--- src/rtl/cordic_pkg.sv ---
// cordic_pkg: shared CORDIC types and constants for the vectoring/rotation blocks
package cordic_pkg;
  localparam int CORDIC_WIDTH_DEF = 22;
  localparam int MICRO_ROT_STAGE_DEF = 15;
  localparam logic CW = 1'b0;
  localparam logic CCW = 1'b1;
  typedef enum logic [1:0] {IDLE, ROTATE, DONE} state_t;
  function automatic int cnt_w(int n);
    return n > 1 ? $clog2(n) : 1;
  endfunction
endpackage

--- src/rtl/cordic_rot_micro_step.sv ---
// cordic_rot_micro_step: one combinational shift-add CORDIC micro-rotation
module cordic_rot_micro_step
  import cordic_pkg::*;
#(
  parameter int WIDTH = CORDIC_WIDTH_DEF,
  parameter int SHIFT_W = 4
) (
  input  logic signed [WIDTH-1:0]   x_i,
  input  logic signed [WIDTH-1:0]   y_i,
  input  logic        [SHIFT_W-1:0] shift_i,
  input  logic                      dir_i,
  output logic signed [WIDTH-1:0]   x_o,
  output logic signed [WIDTH-1:0]   y_o
);
  logic signed [WIDTH-1:0] xs, ys;
  assign xs = x_i >>> shift_i;
  assign ys = y_i >>> shift_i;
  always_comb begin
    x_o = dir_i == CCW ? x_i - ys : x_i + ys;
    y_o = dir_i == CCW ? y_i + xs : y_i - xs;
  end
endmodule

--- src/rtl/cordic_rot_iterative.sv ---
// cordic_rot_iterative: iterative rotation-mode CORDIC replaying a vectoring direction word
// One micro-rotation per clock; result is unscaled (gain K) like the vectoring x output.
module cordic_rot_iterative
  import cordic_pkg::*;
#(
  parameter int CORDIC_WIDTH = CORDIC_WIDTH_DEF,
  parameter int MICRO_ROT_STAGE = MICRO_ROT_STAGE_DEF
) (
  input  logic                           clk,
  input  logic                           nreset,
  input  logic                           in_valid,
  output logic                           in_ready,
  input  logic signed [CORDIC_WIDTH-1:0] x_in,
  input  logic signed [CORDIC_WIDTH-1:0] y_in,
  input  logic [MICRO_ROT_STAGE-1:0]     micro_rot_in,
  output logic                           out_valid,
  input  logic                           out_ready,
  output logic signed [CORDIC_WIDTH-1:0] x_out,
  output logic signed [CORDIC_WIDTH-1:0] y_out,
  output logic                           busy
);
  localparam int CNT_W = cnt_w(MICRO_ROT_STAGE);
  localparam logic [CNT_W-1:0] LAST = CNT_W'(MICRO_ROT_STAGE - 1);
  state_t st_q, st_d;
  logic [CNT_W-1:0] cnt_q;
  logic [MICRO_ROT_STAGE-1:0] rot_q;
  logic signed [CORDIC_WIDTH-1:0] x_q, y_q, x_d, y_d, xo_q, yo_q;
  logic accept, last;
  assign accept = in_valid && st_q == IDLE;
  assign last = cnt_q == LAST;
  cordic_rot_micro_step #(.WIDTH(CORDIC_WIDTH), .SHIFT_W(CNT_W)) u_step (
    .x_i(x_q), .y_i(y_q), .shift_i(cnt_q), .dir_i(rot_q[0]), .x_o(x_d), .y_o(y_d)
  );
  always_ff @(posedge clk or negedge nreset)
    if (!nreset) st_q <= IDLE;
    else st_q <= st_d;
  always_comb begin
    st_d = st_q == IDLE   ? (in_valid ? ROTATE : IDLE) :
           st_q == ROTATE ? (last ? DONE : ROTATE) :
                            (out_ready ? IDLE : DONE);
  end
  always_comb begin
    in_ready = st_q == IDLE;
    out_valid = st_q == DONE;
    busy = st_q != IDLE;
  end
  // Direction word shifts right so the current stage's bit is always bit 0.
  always_ff @(posedge clk or negedge nreset)
    if (!nreset) begin
      x_q <= '0;
      y_q <= '0;
      rot_q <= '0;
      cnt_q <= '0;
      xo_q <= '0;
      yo_q <= '0;
    end else if (accept) begin
      x_q <= x_in;
      y_q <= y_in;
      rot_q <= micro_rot_in;
      cnt_q <= '0;
    end else if (st_q == ROTATE) begin
      x_q <= x_d;
      y_q <= y_d;
      rot_q <= rot_q >> 1;
      cnt_q <= cnt_q + 1'b1;
      if (last) begin
        xo_q <= x_d;
        yo_q <= y_d;
      end
    end
  assign x_out = xo_q;
  assign y_out = yo_q;
endmodule

--- config.mk ---
export PLATFORM = ihp-sg13g2
export DESIGN_NAME = cordic_rot_iterative
export DESIGN_NICKNAME = d
export VERILOG_FILES = /design/src/rtl/cordic_pkg.sv /design/src/rtl/cordic_rot_micro_step.sv /design/src/rtl/cordic_rot_iterative.sv
export SDC_FILE = /design/constraint.sdc
export NUM_CORES = 1
export LEC_CHECK = 0
export BUFFER_PORTS_ARGS = -buffer_cell sg13g2_buf_2
export CORE_MARGIN = 22
export CORE_UTILIZATION = 60
export DETAILED_ROUTE_END_ITERATION = 16
export PLACE_DENSITY_LB_ADDON = 0.25
export SYNTH_ARGS = -nofsm -noshare
export SYNTH_HDL_FRONTEND = slang
export SYNTH_SLANG_ARGS = --single-unit
--- constraint.sdc ---
create_clock -name clk -period 4.38 [get_ports clk]
set_input_delay 0.438 -clock clk [delete_from_list [all_inputs] [get_ports clk]]
set_output_delay 0.438 -clock clk [all_outputs]
set_load 0.05 [all_outputs]
--- ihp-sg13g2_excerpts/config.mk ---
# From ihp-sg13g2/config.mk (excerpt)
# The design's config.mk overrides what is set with ?=.
export DONT_USE_CELLS += \
sg13g2_lgcp_1 \
sg13g2_sighold \
sg13g2_slgcp_1 \
sg13g2_dfrbp_2
export MIN_ROUTING_LAYER    ?= Metal2
export MAX_ROUTING_LAYER    ?= Metal5
--- ihp-sg13g2_excerpts/tech.lef ---
# From ihp-sg13g2/lef/sg13g2_tech.lef (excerpt)
LAYER Metal2
  TYPE ROUTING ;
  DIRECTION VERTICAL ;
  PITCH 0.48 ;
  WIDTH 0.20 ;
END Metal2
LAYER Metal3
  TYPE ROUTING ;
  DIRECTION HORIZONTAL ;
  PITCH 0.42 ;
  WIDTH 0.20 ;
END Metal3
LAYER Metal4
  TYPE ROUTING ;
  DIRECTION VERTICAL ;
  PITCH 0.48 ;
  WIDTH 0.20 ;
END Metal4
LAYER Metal5
  TYPE ROUTING ;
  DIRECTION HORIZONTAL ;
  PITCH 0.42 ;
  WIDTH 0.20 ;
END Metal5
# From ihp-sg13g2/lef/sg13g2_stdcell.lef (excerpt)
SITE CoreSite
  CLASS CORE ;
  SIZE 0.48 BY 3.78 ;
END CoreSite
--- ihp-sg13g2_excerpts/setRC.tcl ---
# From ihp-sg13g2/setRC.tcl (excerpt)
# Resistance in kohm and capacitance in pF, per um of wire. Final timing uses extracted values instead.
set_layer_rc -layer Metal2 -resistance 2.53519E-03 -capacitance 1.69121E-04
set_layer_rc -layer Metal3 -resistance 1.54329E-03 -capacitance 1.82832E-04
set_layer_rc -layer Metal4 -resistance 6.31424E-04 -capacitance 1.66454E-04
set_layer_rc -layer Metal5 -resistance 6.84051E-04 -capacitance 8.57431E-05
set_wire_rc -signal -resistance 2.07259E-03 -capacitance 1.73072E-04
set_wire_rc -clock -resistance 2.48603E-03 -capacitance 1.44812E-04
--- ihp-sg13g2_excerpts/cells.lib ---
/* Parts of the Liberty data used for synthesis and timing (excerpt, values as in the source). It
   holds, for a selection of cell families, the type with the most instances after synthesis of the
   first run. It also covers part of the worst setup path after synthesis of the first run. Delay
   tables are given for some arcs of that path, cut to the rows and columns near its slews and
   loads. Where several tables fit an arc's edges, the slowest sets its delay; tables that set no
   delay on this path are left out. Further tables are examples, with their first few index points
   only. Everything else is left out. */
/* ihp-sg13g2/lib/sg13g2_stdcell_typ_1p20V_25C.lib */
library (sg13g2_stdcell_typ_1p20V_25C) {
  delay_model : table_lookup;
  capacitive_load_unit (1,pf);
  leakage_power_unit : "1pW";
  time_unit : "1ns";
  voltage_unit : "1V";
  input_threshold_pct_fall : 50;
  input_threshold_pct_rise : 50;
  nom_temperature : 25;
  nom_voltage : 1.2;
  output_threshold_pct_fall : 50;
  output_threshold_pct_rise : 50;
  slew_lower_threshold_pct_fall : 20;
  slew_lower_threshold_pct_rise : 20;
  slew_upper_threshold_pct_fall : 80;
  slew_upper_threshold_pct_rise : 80;
  operating_conditions (sg13g2_stdcell_typ_1p20V_25C) {
    process : 1;
    temperature : 25;
    voltage : 1.2;
  }
  power_lut_template (POWER_7x7ds1) {
    variable_1 : input_transition_time;
    variable_2 : total_output_net_capacitance;
  }
  lu_table_template (TIMING_DELAY_7x7ds1) {
    variable_1 : input_net_transition;
    variable_2 : total_output_net_capacitance;
  }
  power_lut_template (passive_POWER_7x1ds1) {
    variable_1 : input_transition_time;
  }
  cell (sg13g2_a21oi_1) {
    area : 9.072;
    pin (Y) {
      direction : "output";
      function : "!((A1*A2)+B1)";
      timing () {
        related_pin : "A1";
        timing_sense : negative_unate;
        timing_type : combinational;
        cell_rise (TIMING_DELAY_7x7ds1) {
          index_1 ("0.0186, 0.0966");
          index_2 ("0.001, 0.0234");
          values ( \
            "0.0469102, 0.178703", \
            "0.0726478, 0.211162" \
          );
        }
      }
    }
    pin (A1) {
      direction : "input";
      capacitance : 0.00301392;
    }
    pin (A2) {
      direction : "input";
      capacitance : 0.00304949;
    }
    pin (B1) {
      direction : "input";
      capacitance : 0.00287829;
    }
  }
  cell (sg13g2_buf_1) {
    area : 7.2576;
    cell_leakage_power : 110.317;
    pin (X) {
      direction : "output";
      function : "A";
    }
    pin (A) {
      direction : "input";
      capacitance : 0.00226339;
    }
  }
  cell (sg13g2_buf_16) {
    area : 45.36;
    pin (X) {
      direction : "output";
      function : "A";
      timing () {
        related_pin : "A";
        timing_sense : positive_unate;
        timing_type : combinational;
        cell_rise (TIMING_DELAY_7x7ds1) {
          index_1 ("0.0186, 0.0966");
          index_2 ("0.001, 0.3744, 0.624");
          values ( \
            "0.0559696, 0.129942, 0.174003", \
            "0.09361, 0.168776, 0.212744" \
          );
        }
      }
    }
    pin (A) {
      direction : "input";
      capacitance : 0.0170499;
    }
  }
  cell (sg13g2_dfrbpq_1) {
    area : 48.9888;
    cell_leakage_power : 510.516;
    pin (Q) {
      direction : "output";
      function : "IQ";
    }
    pin (CLK) {
      direction : "input";
      capacitance : 0.00276968;
      internal_power () {
        rise_power (passive_POWER_7x1ds1) {
          index_1 ("0.0186, 0.0966, 0.174");
          values ( \
            "0.0110468, 0.0106605, 0.0106869" \
          );
        }
      }
    }
    pin (D) {
      direction : "input";
      capacitance : 0.00141962;
    }
    pin (RESET_B) {
      direction : "input";
      capacitance : 0.00508666;
    }
    ff (IQ,IQN) {
      clear : "RESET_B'";
      clocked_on : "CLK";
      next_state : "D";
    }
  }
  cell (sg13g2_nand2_1) {
    area : 7.2576;
    cell_leakage_power : 81.2456;
    pin (Y) {
      direction : "output";
      function : "!(A*B)";
      timing () {
        related_pin : "B";
        timing_sense : negative_unate;
        timing_type : combinational;
        cell_rise (TIMING_DELAY_7x7ds1) {
          index_1 ("0.0186, 0.0966");
          index_2 ("0.001, 0.0234");
          values ( \
            "0.0264791, 0.090237", \
            "0.0522366, 0.133473" \
          );
        }
      }
    }
    pin (A) {
      direction : "input";
      capacitance : 0.00288593;
    }
    pin (B) {
      direction : "input";
      capacitance : 0.00297812;
    }
  }
  cell (sg13g2_nor2_1) {
    area : 7.2576;
    pin (Y) {
      direction : "output";
      function : "!(A+B)";
      timing () {
        related_pin : "A";
        timing_sense : negative_unate;
        timing_type : combinational;
        cell_fall (TIMING_DELAY_7x7ds1) {
          index_1 ("0.0186, 0.0966");
          index_2 ("0.001, 0.0234, 0.039");
          values ( \
            "0.025147, 0.0766595, 0.111257", \
            "0.0514367, 0.123247, 0.160424" \
          );
        }
      }
    }
    pin (A) {
      direction : "input";
      capacitance : 0.00304068;
    }
    pin (B) {
      direction : "input";
      capacitance : 0.00291906;
    }
  }
  cell (sg13g2_o21ai_1) {
    area : 9.072;
    cell_leakage_power : 126.64;
    pin (Y) {
      direction : "output";
      function : "!((A1+A2)*B1)";
      timing () {
        related_pin : "A2";
        timing_sense : negative_unate;
        timing_type : combinational;
        cell_fall (TIMING_DELAY_7x7ds1) {
          index_1 ("0.0966, 0.174, 0.3294");
          index_2 ("0.001, 0.0234");
          values ( \
            "0.0625656, 0.168741", \
            "0.0752713, 0.197652", \
            "0.0903018, 0.244209" \
          );
        }
      }
      internal_power () {
        related_pin : "B1";
        rise_power (POWER_7x7ds1) {
          index_1 ("0.0186, 0.0966");
          index_2 ("0.001, 0.0234");
          values ( \
            "0.00172614, 0.00224959", \
            "0.00156982, 0.00200902" \
          );
        }
      }
    }
    pin (A1) {
      direction : "input";
      capacitance : 0.00337155;
    }
    pin (A2) {
      direction : "input";
      capacitance : 0.0033406;
    }
    pin (B1) {
      direction : "input";
      capacitance : 0.00320963;
    }
  }
  cell (sg13g2_xnor2_1) {
    area : 14.5152;
    pin (Y) {
      direction : "output";
      function : "!(A^B)";
      timing () {
        related_pin : "B";
        timing_sense : positive_unate;
        timing_type : combinational;
        when : "A";
        cell_fall (TIMING_DELAY_7x7ds1) {
          index_1 ("0.0186, 0.0966, 0.174");
          index_2 ("0.001, 0.0234");
          values ( \
            "0.0719399, 0.16319", \
            "0.103958, 0.197621", \
            "0.124748, 0.219568" \
          );
        }
      }
    }
    pin (A) {
      direction : "input";
      capacitance : 0.00562179;
    }
    pin (B) {
      direction : "input";
      capacitance : 0.00508831;
    }
  }
}
-- Word level (Yosys, flattened, before mapping)
Cells that the tools add are included.
- register bits after elaboration: 109
- input bits: 63
- output and inout bits: 47
- logic and storage cells: 38
- add/subtract/negate cells: 5
- eq/ne operators: 3
- shift operators: 2
- multiplexer cells: 15
- bitwise logic cells: 1
- reductions and logical operators: 5
- operator list (cell ; number):
    22-bit two-way mux ; 6
    22-bit adder ; 2
    22-bit by 4-bit >>> shifter with 22-bit output ; 2
    22-bit subtractor ; 2
    15-bit two-way mux ; 2
    2-bit two-way mux ; 4
    4-bit two-way mux ; 2
    4-bit by 1-bit adder with 4-bit output (second input constant) ; 1
    4-bit == test (second input constant) ; 1
    2-bit nonzero test ; 2
    3-bit AND reduction ; 1
    2-bit by 1-bit == test with 1-bit output (second input constant) ; 1
    2-bit == test (second input constant) ; 1
    2-bit logical NOT ; 1
    1-bit logical AND ; 1
    1-bit two-way mux ; 1
    1-bit NOT ; 1

-- Longest topological paths before layout
Gate-level depths: netlist of the first run.
- word-level depth: 5
- mapped depth: 27
- depth with buffers taken out: 19

-- Modules after synthesis
From an unflattened synthesis of the first run, not the netlist that was laid out.
- cells, all modules: 1361
- area, all modules: 20181.0 um2
- modules (own cells, without submodules) (module ; instances ; cells each ; area each (um2) ; seq. area each (um2)):
    cordic_rot_micro_step ; 1 ; 973 ; 11622.4 ; 0.0
    cordic_rot_iterative ; 1 ; 388 ; 8558.6 ; 5339.8

-- Worst setup path before layout of the first run
OpenSTA, ideal clock, no wires.
- kind: register -> register
- from: register cnt_q[1]
- to: register xo_q[20] (netlist: x_out[20])
- library setup time: 0.128 ns
- data arrival time: 3.201 ns
- data required time: 4.252 ns
- slack: 1.050 ns
- cell stages (with the launch flop): 26
- path buffers: 6
- clock period less this slack: 3.330 ns
- cell sequence: dfrbpq_1 -> buf_16 -> buf_8 -> buf_4 -> mux4_1 -> nand2_1 -> nand3_1 -> a221oi_1 -> buf_2 -> and4_1 -> buf_2 -> nand4_1 -> buf_2 -> nor4_1 -> mux2_1 -> mux2_1 -> a21oi_1 -> o21ai_1 -> or3_1 -> a21oi_1 -> nor2_1 -> a21oi_1 -> a21oi_2 -> xnor2_1 -> xnor2_1 -> o21ai_1
- word-level cells in the longest chain between the ends: 3
- elaborated cells between the ends (all ways): 6
- classes of those cells: add/sub (2); eq/ne (1); shift (1); mux (1); reduce/logical (1)
- RTL lines (element ; RTL line ; source):
    start, declared ; cordic_rot_iterative.sv:25 ; logic [CNT_W-1:0] cnt_q;
    start signal, assigned ; cordic_rot_iterative.sv:65 ; cnt_q <= cnt_q + 1'b1;
    22-bit by 4-bit >>> shifter with 22-bit output ; cordic_rot_micro_step.sv:17 ; assign ys = y_i >>> shift_i;
    22-bit adder or 22-bit subtractor (tied branches) ; cordic_rot_micro_step.sv:19 ; x_o = dir_i == CCW ? x_i - ys : x_i + ys;
    22-bit two-way mux ; cordic_rot_micro_step.sv:19 ;
    end signal, assigned ; cordic_rot_iterative.sv:54 ; xo_q <= '0;
    end signal, assigned ; cordic_rot_iterative.sv:67 ; xo_q <= x_d;
    end, declared ; cordic_rot_iterative.sv:27 ; logic signed [CORDIC_WIDTH-1:0] x_q, y_q, x_d, y_d, xo_q, yo_q;
Several ways; a longest one is shown, not always the timed one.
A chain may end at the register's enable or synchronous reset.

-- Worst setup path after layout of the first run
- from: register cnt_q[2]
- to: register xo_q[20] (netlist: x_out[20])
The elaborated chain is that of the path after synthesis.

-- The excerpt's cells in the synthesized netlist of the first run
- instances and area (cell ; number ; area of all instances (um2)):
    o21ai_1 ; 158 ; 1433.4
    nand2_1 ; 146 ; 1059.6
    dfrbpq_1 ; 109 ; 5339.8
    buf_1 ; 97 ; 704.0
    nor2_1 ; 90 ; 653.2
    xnor2_1 ; 85 ; 1233.8
    a21oi_1 ; 64 ; 580.6
    buf_16 ; 3 ; 136.1
    other types (29) ; 612 ; 8236.7
    total ; 1364 ; 19377.1

-- Cell delays on the worst setup path before layout of the first run
OpenSTA, ideal clock, no wires.
- kind: register -> register
- launch clock arrival: 0.0000 ns
- arcs (cell ; timing arc ; transitions ; input transition (ns) ; fanout ; output load (pF) ; cell delay (ns)):
    dfrbpq_1 ; CLK->Q ; rise->rise ; 0.0000 ; 1 ; 0.0173 ; 0.1948
    buf_16 ; A->X ; rise->rise ; 0.0798 ; 7 ; 0.0693 ; 0.0992
    buf_8 ; A->X ; rise->rise ; 0.0336 ; 10 ; 0.0709 ; 0.0906
    buf_4 ; A->X ; rise->rise ; 0.0487 ; 10 ; 0.0679 ; 0.1419
    mux4_1 ; S0->X ; rise->fall ; 0.0831 ; 4 ; 0.0113 ; 0.2647
    nand2_1 ; B->Y ; fall->rise ; 0.0638 ; 1 ; 0.0031 ; 0.0483
    nand3_1 ; C->Y ; rise->fall ; 0.0352 ; 1 ; 0.0030 ; 0.0745
    a221oi_1 ; A2->Y ; fall->rise ; 0.0612 ; 1 ; 0.0027 ; 0.1500
    buf_2 ; A->X ; rise->rise ; 0.1041 ; 9 ; 0.0281 ; 0.1381
    and4_1 ; B->X ; rise->rise ; 0.0696 ; 1 ; 0.0027 ; 0.1530
    buf_2 ; A->X ; rise->rise ; 0.0395 ; 5 ; 0.0148 ; 0.0873
    nand4_1 ; D->Y ; rise->fall ; 0.0425 ; 1 ; 0.0026 ; 0.1035
    [2 not listed] ; n/a ; n/a ; n/a ; n/a ; n/a ; n/a
    mux2_1 ; S->X ; rise->fall ; 0.1496 ; 1 ; 0.0027 ; 0.1917
    mux2_1 ; A0->X ; fall->fall ; 0.0366 ; 1 ; 0.0028 ; 0.1105
    a21oi_1 ; B1->Y ; fall->rise ; 0.0351 ; 5 ; 0.0171 ; 0.1473
    o21ai_1 ; A2->Y ; rise->fall ; 0.1675 ; 1 ; 0.0023 ; 0.0813
    or3_1 ; C->X ; fall->fall ; 0.0475 ; 1 ; 0.0030 ; 0.1300
    a21oi_1 ; A2->Y ; fall->rise ; 0.0345 ; 2 ; 0.0065 ; 0.0931
    nor2_1 ; A->Y ; rise->fall ; 0.0843 ; 3 ; 0.0117 ; 0.0800
    a21oi_1 ; A1->Y ; fall->rise ; 0.0579 ; 3 ; 0.0147 ; 0.1424
    a21oi_2 ; A2->Y ; rise->fall ; 0.1498 ; 6 ; 0.0192 ; 0.1274
    xnor2_1 ; B->Y ; fall->fall ; 0.0870 ; 3 ; 0.0101 ; 0.1380
    xnor2_1 ; B->Y ; fall->fall ; 0.0824 ; 1 ; 0.0032 ; 0.1071
    o21ai_1 ; A2->Y ; fall->rise ; 0.0444 ; 1 ; 0.0014 ; 0.0711
- data arrival time: 3.2014 ns
- data required time: 4.2517 ns
- slack: 1.0502 ns

==> results of run 1 <==
[cell usage in the layout, fill, tap and decap left out, types with 63 or more instances in the layout]
| master | instances |
|---|---|
| a22oi_1 | 67 |
| xnor2_1 | 85 |
| dfrbpq_1 | 108 |
| mux2_1 | 69 |
| a21oi_1 | 64 |
| buf_2 | 119 |
| o21ai_1 | 158 |
| nand2_1 | 146 |
| nor2_1 | 90 |
| inv_1 | 63 |
| buf_1 | 150 |
[worst reg2reg max path, stage delays in order, from the launching register on]
cell and delay, ns:
dfrbpq_1 0.28, buf_1 0.23, buf_2 0.19, mux4_1 0.18
mux2_1 0.18, nand2b_1 0.11, a221oi_1 0.27, buf_2 0.19
mux2_1 0.17, a221oi_1 0.15, nand3b_1 0.12, buf_4 0.10
a22oi_1 0.10, a21oi_1 0.13, a21oi_1 0.18, nor3_1 0.09
nor4_1 0.23, a21oi_1 0.10, nor2_1 0.16, a21oi_1 0.17
a21oi_2 0.18, xnor2_1 0.18, xnor2_1 0.11, o21ai_1 0.11
[cells in the mapped netlist, drive strengths merged, types with 7 or more instances]
master and count:
a21o 31, a21oi 65, a221oi 23, a22oi 67
and2 38, and3 8, and4 7, buf 146
dfrbpq 109, inv 63, mux2 69, mux4 44
nand2 148, nand2b 19, nand3 29, nand3b 9
nand4 21, nor2 91, nor2b 14, nor3 35
nor4 20, o21ai 158, or2 15, or3 10
xnor2 85, xor2 37
[stage by stage]
stage	util [%]	area (um^2)	hold slack, ns
after detailed placement	63.1	20100	0.275
after CTS	65.5	20900	0.247
final	65.7	20900	0.279
after global placement	63.1	20100	0.270
after floorplan	-	19400	0.273
after global routing	65.7	20900	0.233
[cell type report]
cell class,instances,area (um^2)
inverters,63,348
repair buffers,272,2220
clock inverters,3,16.3
fillers,1648,10900
multi-input cells,1046,12300
clock buffers,17,749
flip-flops and latches,109,5340
[state kept, by name (all words and copies together), names as in the netlist]
| signal | count |
|---|---|
| x_out | 22 |
| x_q | 22 |
| y_out | 22 |
| y_q | 22 |
| rot_q | 15 |
| cnt_q | 4 |
| st_q | 2 |
[worst paths after layout]
path / start / cells past startpoint / to / slack, ns
max reg2reg: cnt_q[2] / 23 / x_out[20] / 0.32
min: y_out[12] / 2 / y_out[12] / 0.28
max: cnt_q[2] / 23 / x_out[20] / 0.32
min in group asynchronous: nreset / 1 / rot_q[13] / 0.33
min reg2reg: y_out[12] / 2 / y_out[12] / 0.28
max in group asynchronous: nreset / 6 / x_q[5] / 2.97
[kinds of logic (layout without fill, tap and decap cells)]
kind of cell           count (synthesis)  count (layout)  share of synthesized area [%]
multiplexers                         113             113                           15.1
XOR/XNOR                             122             122                           9.14
flip-flops                           109             109                           27.6
AND/OR/NAND/NOR                      467             467                           21.1
buffers and inverters                209             355                           9.14
AO/OA/AOI/OAI                        344             344                           18.0
[metal layers]
| layer | share of wire, % | GRT usage, % | vias up |
|---|---|---|---|
| Metal3 | 46 | 17.8 | 343 |
| Metal5 | 0.085 | 0 | - |
| Metal4 | 5.3 | 0.420 | 4 |
| Metal2 | 49 | 26.8 | 4790 |
| Metal1 | - | - | 5212 |
[what timing repair did]
item,4_1_cts,5_1_grt
gates resized for setup,0,6
endpoints found under the setup margin,0,4
setup buffers,0,2
==> key figures, run 1 <==
Placement
  • Place WS: 0.201 ns
  • Port bufs: 109
  • # placed instances: 1488
  • GP Congestion: 0.520
  • Dpl hpwl: 34.1 mm

STA
  • Final Skew: 0.0261 ns
  • Slew Viols, Final: 0
  • Final period utilization: 92.7%
  • Slew at the pin with the worst max-slew slack: 0.343 ns
  • Fmax: 246 MHz
  • Slew headroom: 86.3%
  • Fin crit period: 4.06 ns
  • RSZ-0062 raised after global routing: false
  • Worst setup margin: 0.321 ns
  • Final Hold Viols: 0
  • Final setup viols: 0
  • Setup tns final: 0 ns
  • Pins over their fanout limit: 1

Logic synthesis
  • Library cells used by synthesis: 37
  • Predominant post-synthesis flop cell: dfrbpq_1
  • Yosys top cell area share: 27.6%
  • Warnings, synthesis: 1
  • Post-Syn Nets: 1427
  • Syn_area_per_cell: 14.2 um^2
  • Seq/Total Area, Yosys: 27.6%
  • Cell taking the most area after synthesis: dfrbpq_1
  • Post-synthesis cell count: 1364
  • #FFs+latches synth: 109
  • Synth area leaders: dfrbpq_1 (28%), mux4_1 (8.7%), o21ai_1 (7.4%), mux2_1 (6.5%), xnor2_1 (6.4%)
  • Post-Syn Area: 19400 um^2

GRT
  • First-pass GRT wire length: 66.2 mm
  • Initial antenna violation count: 0
  • GRT overflow: 0
  • Largest net degree at the start of global routing: 17
  • Vias in the first global route: 10100
  • Gr usage total: 11.0%

Die
  • Core area: 31900 um^2
  • Rows: 47
  • Die width: 224 um
  • Die Y-Extent: 224 um
  • Taps Inserted: 0
  • Ports: 110
  • Die area: 50100 um^2
  • Starting Density: 60.8%

Layout
  • Post-Layout Cell Count: 1510
  • Area delta synth->final: 8.08%
  • Final net count: 1572
  • Diode count: 0
  • Share of cells above drive strength 1: 10.1%

Route
  • WL Metal2: 20.7 mm
  • 1st-pass router iterations: 5
  • Number of routed nets with antenna violations: 0
  • Via count: 10300
  • DR WL Metal3: 19.3 mm
  • Via density: 6.85
  • DRT iter0 DRCs: 601
  • Detailed Route WL: 42.3 mm
  • Metal4 WL: 2.23 mm
  • Wire per inst: 28.0 um
  • # DRC: 0

Flow run
  • Max Cap Viol: 0

Hold path
  • HP Class: reg2reg

Clock network
  • Hold_buf cts: 0
  • Clk slew on worst S/H paths: 0.03 ns
  • CTS tree: done
  • CTS Buf Count: 17
  • CTS Sinks: 109
  • Clock latency on the worst-skew pair: 0.32 ns
  • H-tree depth: 4
  • Root Buffer: buf_8
  • Clock Tree Buf Depth: 2

Worst setup path
  • Startpoint types: flip-flop
  • Crit Path Max Fanout: 8
  • Setup CP Type: reg2reg
  • Max incr delay on CP: 0.28 ns
  • Cell family with most CP delay: compound AO/OA/AOI/OAI gates
  • Crit path cell chain: buf_1 > buf_2 > mux4_1 > mux2_1 > nand2b_1 > a221oi_1 > buf_2 > mux2_1 > a221oi_1 > nand3b_1 > buf_4 > a22oi_1 > a21oi_1 > a21oi_1 > nor3_1 > nor4_1 > a21oi_1 > nor2_1 > a21oi_1 > a21oi_2 > xnor2_1 > xnor2_1 > o21ai_1
  • Worst path slowest cell: dfrbpq_1
  • Crit-path most repeated cell: a21oi_1
  • Arrival time at the worst endpoint: 4.24 ns
  • Buf+Inv Stages, Crit Path: 4
  • CP Capture Type: flip-flop
  • CP required: 4.56 ns

Outcome
  • Status: finished with violations
  • Violated checks: fanout limit
Power of run 1 is left out: the tool's default activity adds up to more than one toggle a clock period on the data nets, which glitch-free logic cannot reach.
==> run 2: changes to the inputs <==
Settings changed: PLACE_DENSITY set to 0.92, PLACE_DENSITY_LB_ADDON 0.25 to unset.
==> run 2 against run 1 <==
- the flow still finishes with violations (fanout limit)
- hold slack got worse by 0.0029 ns
- global-route usage increased by 0.42 points
- non-clock buffer count increased by 3
- via count increased by 5.2%
- routed wire length increased by 3.6%
- largest cell class unchanged
- highest routed layer unchanged
==> key figures, run 2 (synthesis results as in run 1) <==
GRT
  • First-pass GRT wire length: 68.8 mm
  • Metal2 Usage GRT: 29.5%
  • Initial antenna violation count: 0
  • Most Crowded Layer GR: Metal2
  • Gr usage total: 11.4%
  • Global-route Metal3 utilization: 17.3%
  • GRT overflow: 0
  • Largest net degree at the start of global routing: 17
  • Metal4 Usage GRT: 0.359%
  • Vias in the first global route: 10300

Clock network
  • Clk slew on worst S/H paths: 0.03 ns
  • CTS tree: done
  • Clock Tree Buf Depth: 2
  • H-tree depth: 4
  • CTS Buf Count: 17
  • Root Buffer: buf_8
  • Hold_buf cts: 0
  • CTS Sinks: 109
  • Clock latency on the worst-skew pair: 0.31 ns

Route
  • 1st-pass router iterations: 5
  • Number of routed nets with antenna violations: 0
  • # DRC: 0
  • DRT iter0 DRCs: 833
  • Wire per inst: 29.0 um
  • Via density: 7.19
  • Detailed Route WL: 43.8 mm
  • Via count: 10900

Worst setup path
  • Startpoint types: flip-flop
  • Worst Setup SP: cnt_q[2]
  • Buf+Inv Stages, Crit Path: 1
  • CP Capture Type: flip-flop
  • Worst path slowest cell: dfrbpq_1
  • RR Startpoint: cnt_q[2]
  • Max incr delay on CP: 0.34 ns
  • Cell family with most CP delay: simple AND/OR/NAND/NOR gates
  • Setup CP Type: reg2reg
  • Arrival time at the worst endpoint: 4.30 ns
  • Crit Path Max Fanout: 8
  • CP required: 4.55 ns
  • Crit path cell chain: buf_1 > mux4_1 > mux2_1 > or3_1 > a221oi_1 > and4_1 > nand4_1 > nor4_1 > mux2_1 > mux2_1 > a21oi_1 > o21ai_1 > or3_1 > a21oi_1 > nor2_1 > a21oi_1 > a21oi_2 > xnor2_1 > xnor2_1 > o21ai_1

Die
  • Taps Inserted: 0
  • Starting Density: 60.8%
  • Rows: 47
  • Die width: 224 um
  • Core area: 31900 um^2
  • Ports: 110
  • Die Y-Extent: 224 um
  • Die area: 50100 um^2

Hold path
  • HP Class: in2reg
  • Worst hold start: out_ready

Flow run
  • Max Cap Viol: 0

STA
  • Slew Viols, Final: 0
  • Fmax: 243 MHz
  • Setup tns final: 0 ns
  • Final Hold Viols: 0
  • Final setup viols: 0
  • Final hold slack: 0.276 ns
  • Final period utilization: 94.1%
  • Fin crit period: 4.12 ns
  • Slew at the pin with the worst max-slew slack: 0.367 ns
  • RSZ-0062 raised after global routing: false
  • Slew headroom: 85.4%
  • Pins over their fanout limit: 1
  • Final Skew: 0.00601 ns

Placement
  • Port bufs: 109
  • GP Congestion: 0.536
  • Dpl hpwl: 35.1 mm
  • Placed instance area: 20100 um^2

Layout
  • Share of cells above drive strength 1: 9.65%
  • Final Cell Area: 20900 um^2
  • Final net count: 1575
  • Area delta synth->final: 8.09%
  • Most common cell after layout, fill and taps aside: buf_1
  • Diode count: 0
  • Commonest cells after routing, fill and taps aside: buf_1 (159), o21ai_1 (158), nand2_1 (146)

Outcome
  • Violated checks: fanout limit
  • Status: finished with violations
==> run 2: cell types whose count changed in the layout (fill, tap and decap cells not counted), sizes merged <==
cell	change
buf	+3
==> run 2: metrics by stage <==
stage | setup WS (ns) | util (%) | instances
floorplan | 1.05 | - | 1364
global placement | 0.516 | 63.0 | 1484
detailed placement | 0.284 | 63.0 | 1484
CTS | 0.176 | 65.4 | 1504
global route | 0.00541 | 65.7 | 1513
finish | 0.256 | 65.7 | 1513
==> run 2: timing repair <==
action / 4_1_cts / 5_1_grt
endpoints found under the setup margin: 0 / 10
setup buffers: 0 / 9
resized for setup: 0 / 3
hold endpoints to repair: 0 / 0
==> run 2: layout make-up <==
cell class	count	area (um^2)
clock buffer	17	749
clock inverter	3	16.3
fill	1579	10900
inverter	63	348
multi-input combinational	1046	12300
sequential	109	5340
timing repair buffer	275	2220
==> run 2: worst register-to-register path: stages (launching register included) <==
cell      delay, ns
dfrbpq_1       0.34
buf_1          0.24
mux4_1         0.23
mux2_1         0.20
or3_1          0.17
a221oi_1       0.33
and4_1         0.30
nand4_1        0.27
nor4_1         0.21
mux2_1         0.21
mux2_1         0.13
a21oi_1        0.22
o21ai_1        0.10
or3_1          0.14
a21oi_1        0.11
nor2_1         0.10
a21oi_1        0.17
a21oi_2        0.15
xnor2_1        0.17
xnor2_1        0.12
o21ai_1        0.08
==> run 2: worst paths after layout <==
check / end / slack (ns) / depth (start not counted)
min: st_q[1] / 0.28 / 2
max in group asynchronous: x_q[8] / 2.94 / 5
min reg2reg: y_out[3] / 0.28 / 2
max reg2reg: x_out[20] / 0.26 / 20
max: x_out[20] / 0.26 / 20
min in group asynchronous: x_q[20] / 0.35 / 1
==> run 2: metal layers <==
metal	wire length, um	vias up
Metal5	89	-
Metal3	18900	646
Metal4	3930	12
Metal1	-	5228
Metal2	20900	4999
Power of run 2 is left out for the same reason.
==> run 3: changes to the inputs <==
Settings changed: CORE_MARGIN 22 to 20, CORE_UTILIZATION 60 to 40, PLACE_DENSITY 0.92 to 0.68.
==> run 3 against run 2 <==
- the run still ends with fanout limit unresolved
- clock skew hardly changed
- core utilization is 21 points lower
- clock-buffer cell count stayed put
- flip-flop and latch count stayed put
- global-route usage is 3.0 points lower
- non-clock buffer count is 3 higher
- final area is 0.36% higher
- worst setup slack better by 0.050 ns
- highest routed layer unchanged
==> key figures, run 3 (synthesis results as in run 1) <==
Layout
  • Diode count: 0
  • Final net count: 1578
  • Most common cell after layout, fill and taps aside: o21ai_1
  • Commonest cells after routing, fill and taps aside: o21ai_1 (158), buf_1 (154), nand2_1 (146)
  • Share of cells above drive strength 1: 10.2%
  • Area delta synth->final: 8.47%
  • Fillers: 2917

Route
  • 1st-pass router iterations: 4
  • DRT iter0 DRCs: 551
  • Via count: 10200
  • Number of routed nets with antenna violations: 0
  • Wire per inst: 29.2 um
  • Via density: 6.76
  • Detailed Route WL: 44.2 mm
  • # DRC: 0

GRT
  • Gr usage total: 8.41%
  • Vias in the first global route: 9994
  • First-pass GRT wire length: 67.9 mm
  • Initial antenna violation count: 0
  • GRT overflow: 0
  • Largest net degree at the start of global routing: 17

Die
  • Starting Density: 40.9%
  • Rows: 57
  • Die Y-Extent: 260 um
  • Die area: 67700 um^2
  • Die width: 260 um
  • Ports: 110
  • Taps Inserted: 0
  • Core area: 47400 um^2

Clock network
  • Clock Tree Buf Depth: 2
  • Root Buffer: buf_8
  • H-tree depth: 4
  • CTS Buf Count: 17
  • CTS Sinks: 109
  • Hold_buf cts: 0
  • Clock latency on the worst-skew pair: 0.31 ns
  • Clk slew on worst S/H paths: 0.03 ns
  • CTS tree: done

STA
  • Fmax: 245 MHz
  • Fin crit period: 4.07 ns
  • Pins over their fanout limit: 1
  • Slew headroom: 86.2%
  • Final Hold Viols: 0
  • Final period utilization: 93.0%
  • Final Skew: 0.00630 ns
  • Final setup viols: 0
  • Slew at the pin with the worst max-slew slack: 0.345 ns
  • Worst setup margin: 0.307 ns
  • Slew Viols, Final: 0
  • RSZ-0062 raised after global routing: true

Placement
  • Place WS: 0.204 ns
  • Dpl hpwl: 35.8 mm
  • GP Congestion: 0.536
  • Port bufs: 109

Hold path
  • HP Class: in2reg

Worst setup path
  • Startpoint types: flip-flop
  • Arrival time at the worst endpoint: 4.25 ns
  • Setup CP Type: reg2reg
  • Crit Path Max Fanout: 8
  • CP Capture Type: flip-flop
  • CP required: 4.56 ns

Flow run
  • Max Cap Viol: 0

Outcome
  • Violated checks: fanout limit
  • Status: finished with violations
run 3: cell types whose count changed in the layout (fill, tap and decap cells not counted):
| cell | change |
|---|---|
| buf_4 | +2 |
| nor3_1 | +1 |
| a21oi_2 | +1 |
| buf_1 | -5 |
| a21oi_1 | -1 |
| nor3_2 | -1 |
| buf_2 | +4 |
| buf_8 | +2 |
run 3: worst max-delay path: stages, from the launching register on:
cell and delay (ns):
dfrbpq_1 0.30, buf_2 0.21, buf_1 0.16, mux4_1 0.29, mux2_1 0.13, mux2_1 0.20, or2_1 0.17, nor4_2 0.22
a21oi_1 0.15, xor2_1 0.18, a221oi_1 0.30, and2_1 0.15, a221oi_1 0.11, a22oi_1 0.16, nand4_1 0.20, nand4_1 0.11
nand4_1 0.27, nand4_1 0.16, buf_1 0.10, nand4_1 0.14, o21ai_1 0.14, nand3_1 0.09
run 3: final timing paths:
check / slack, ns / cells past startpoint / start / to
max in group asynchronous: 3.01 / 5 / nreset / y_q[4]
max reg2reg: 0.31 / 21 / cnt_q[1] / y_out[20]
min reg2reg: 0.28 / 2 / y_out[10] / y_out[10]
min in group asynchronous: 0.37 / 1 / nreset / rot_q[8]
max: 0.31 / 21 / cnt_q[1] / y_out[20]
min: 0.27 / 2 / out_ready / st_q[1]
run 3: layout make-up:
class | instances | area, um^2 | area share (%)
multi-input cells | 1046 | 12300 | 58.4
flip-flops and latches | 109 | 5340 | 25.4
repair buffers | 278 | 2290 | 10.9
clock buffers | 17 | 749 | 3.56
inverters | 63 | 348 | 1.66
clock inverters | 3 | 16.3 | 0.0777
run 3: routing by layer:
layer	GRT usage (%)	vias up	routed length, um
Metal3	14.0	279	20600
Metal4	0.204	2	1730
Metal5	0	-	28
Metal2	20.0	4743	21800
Metal1	-	5224	-
run 3: timing repair:
| item | CTS | global route |
|---|---|---|
| gates resized for setup | 0 | 4 |
| setup endpoints to repair | 0 | 10 |
| setup buffers | 0 | 14 |
run 3: stage by stage:
stage	TNS, ns	util (%)	std cells	instance area [um^2]	hold WS, ns
2_1_floorplan	0	-	1364	19400	0.273
3_3_place_gp	0	42.5	1482	20100	0.271
3_5_place_dp	0	42.5	1482	20100	0.275
4_1_cts	0	44.1	1502	20900	0.249
5_1_grt	-0.00799	44.4	1516	21000	0.242
6_report	0	44.4	1516	21000	0.273
Power of run 3 is left out for the same reason.
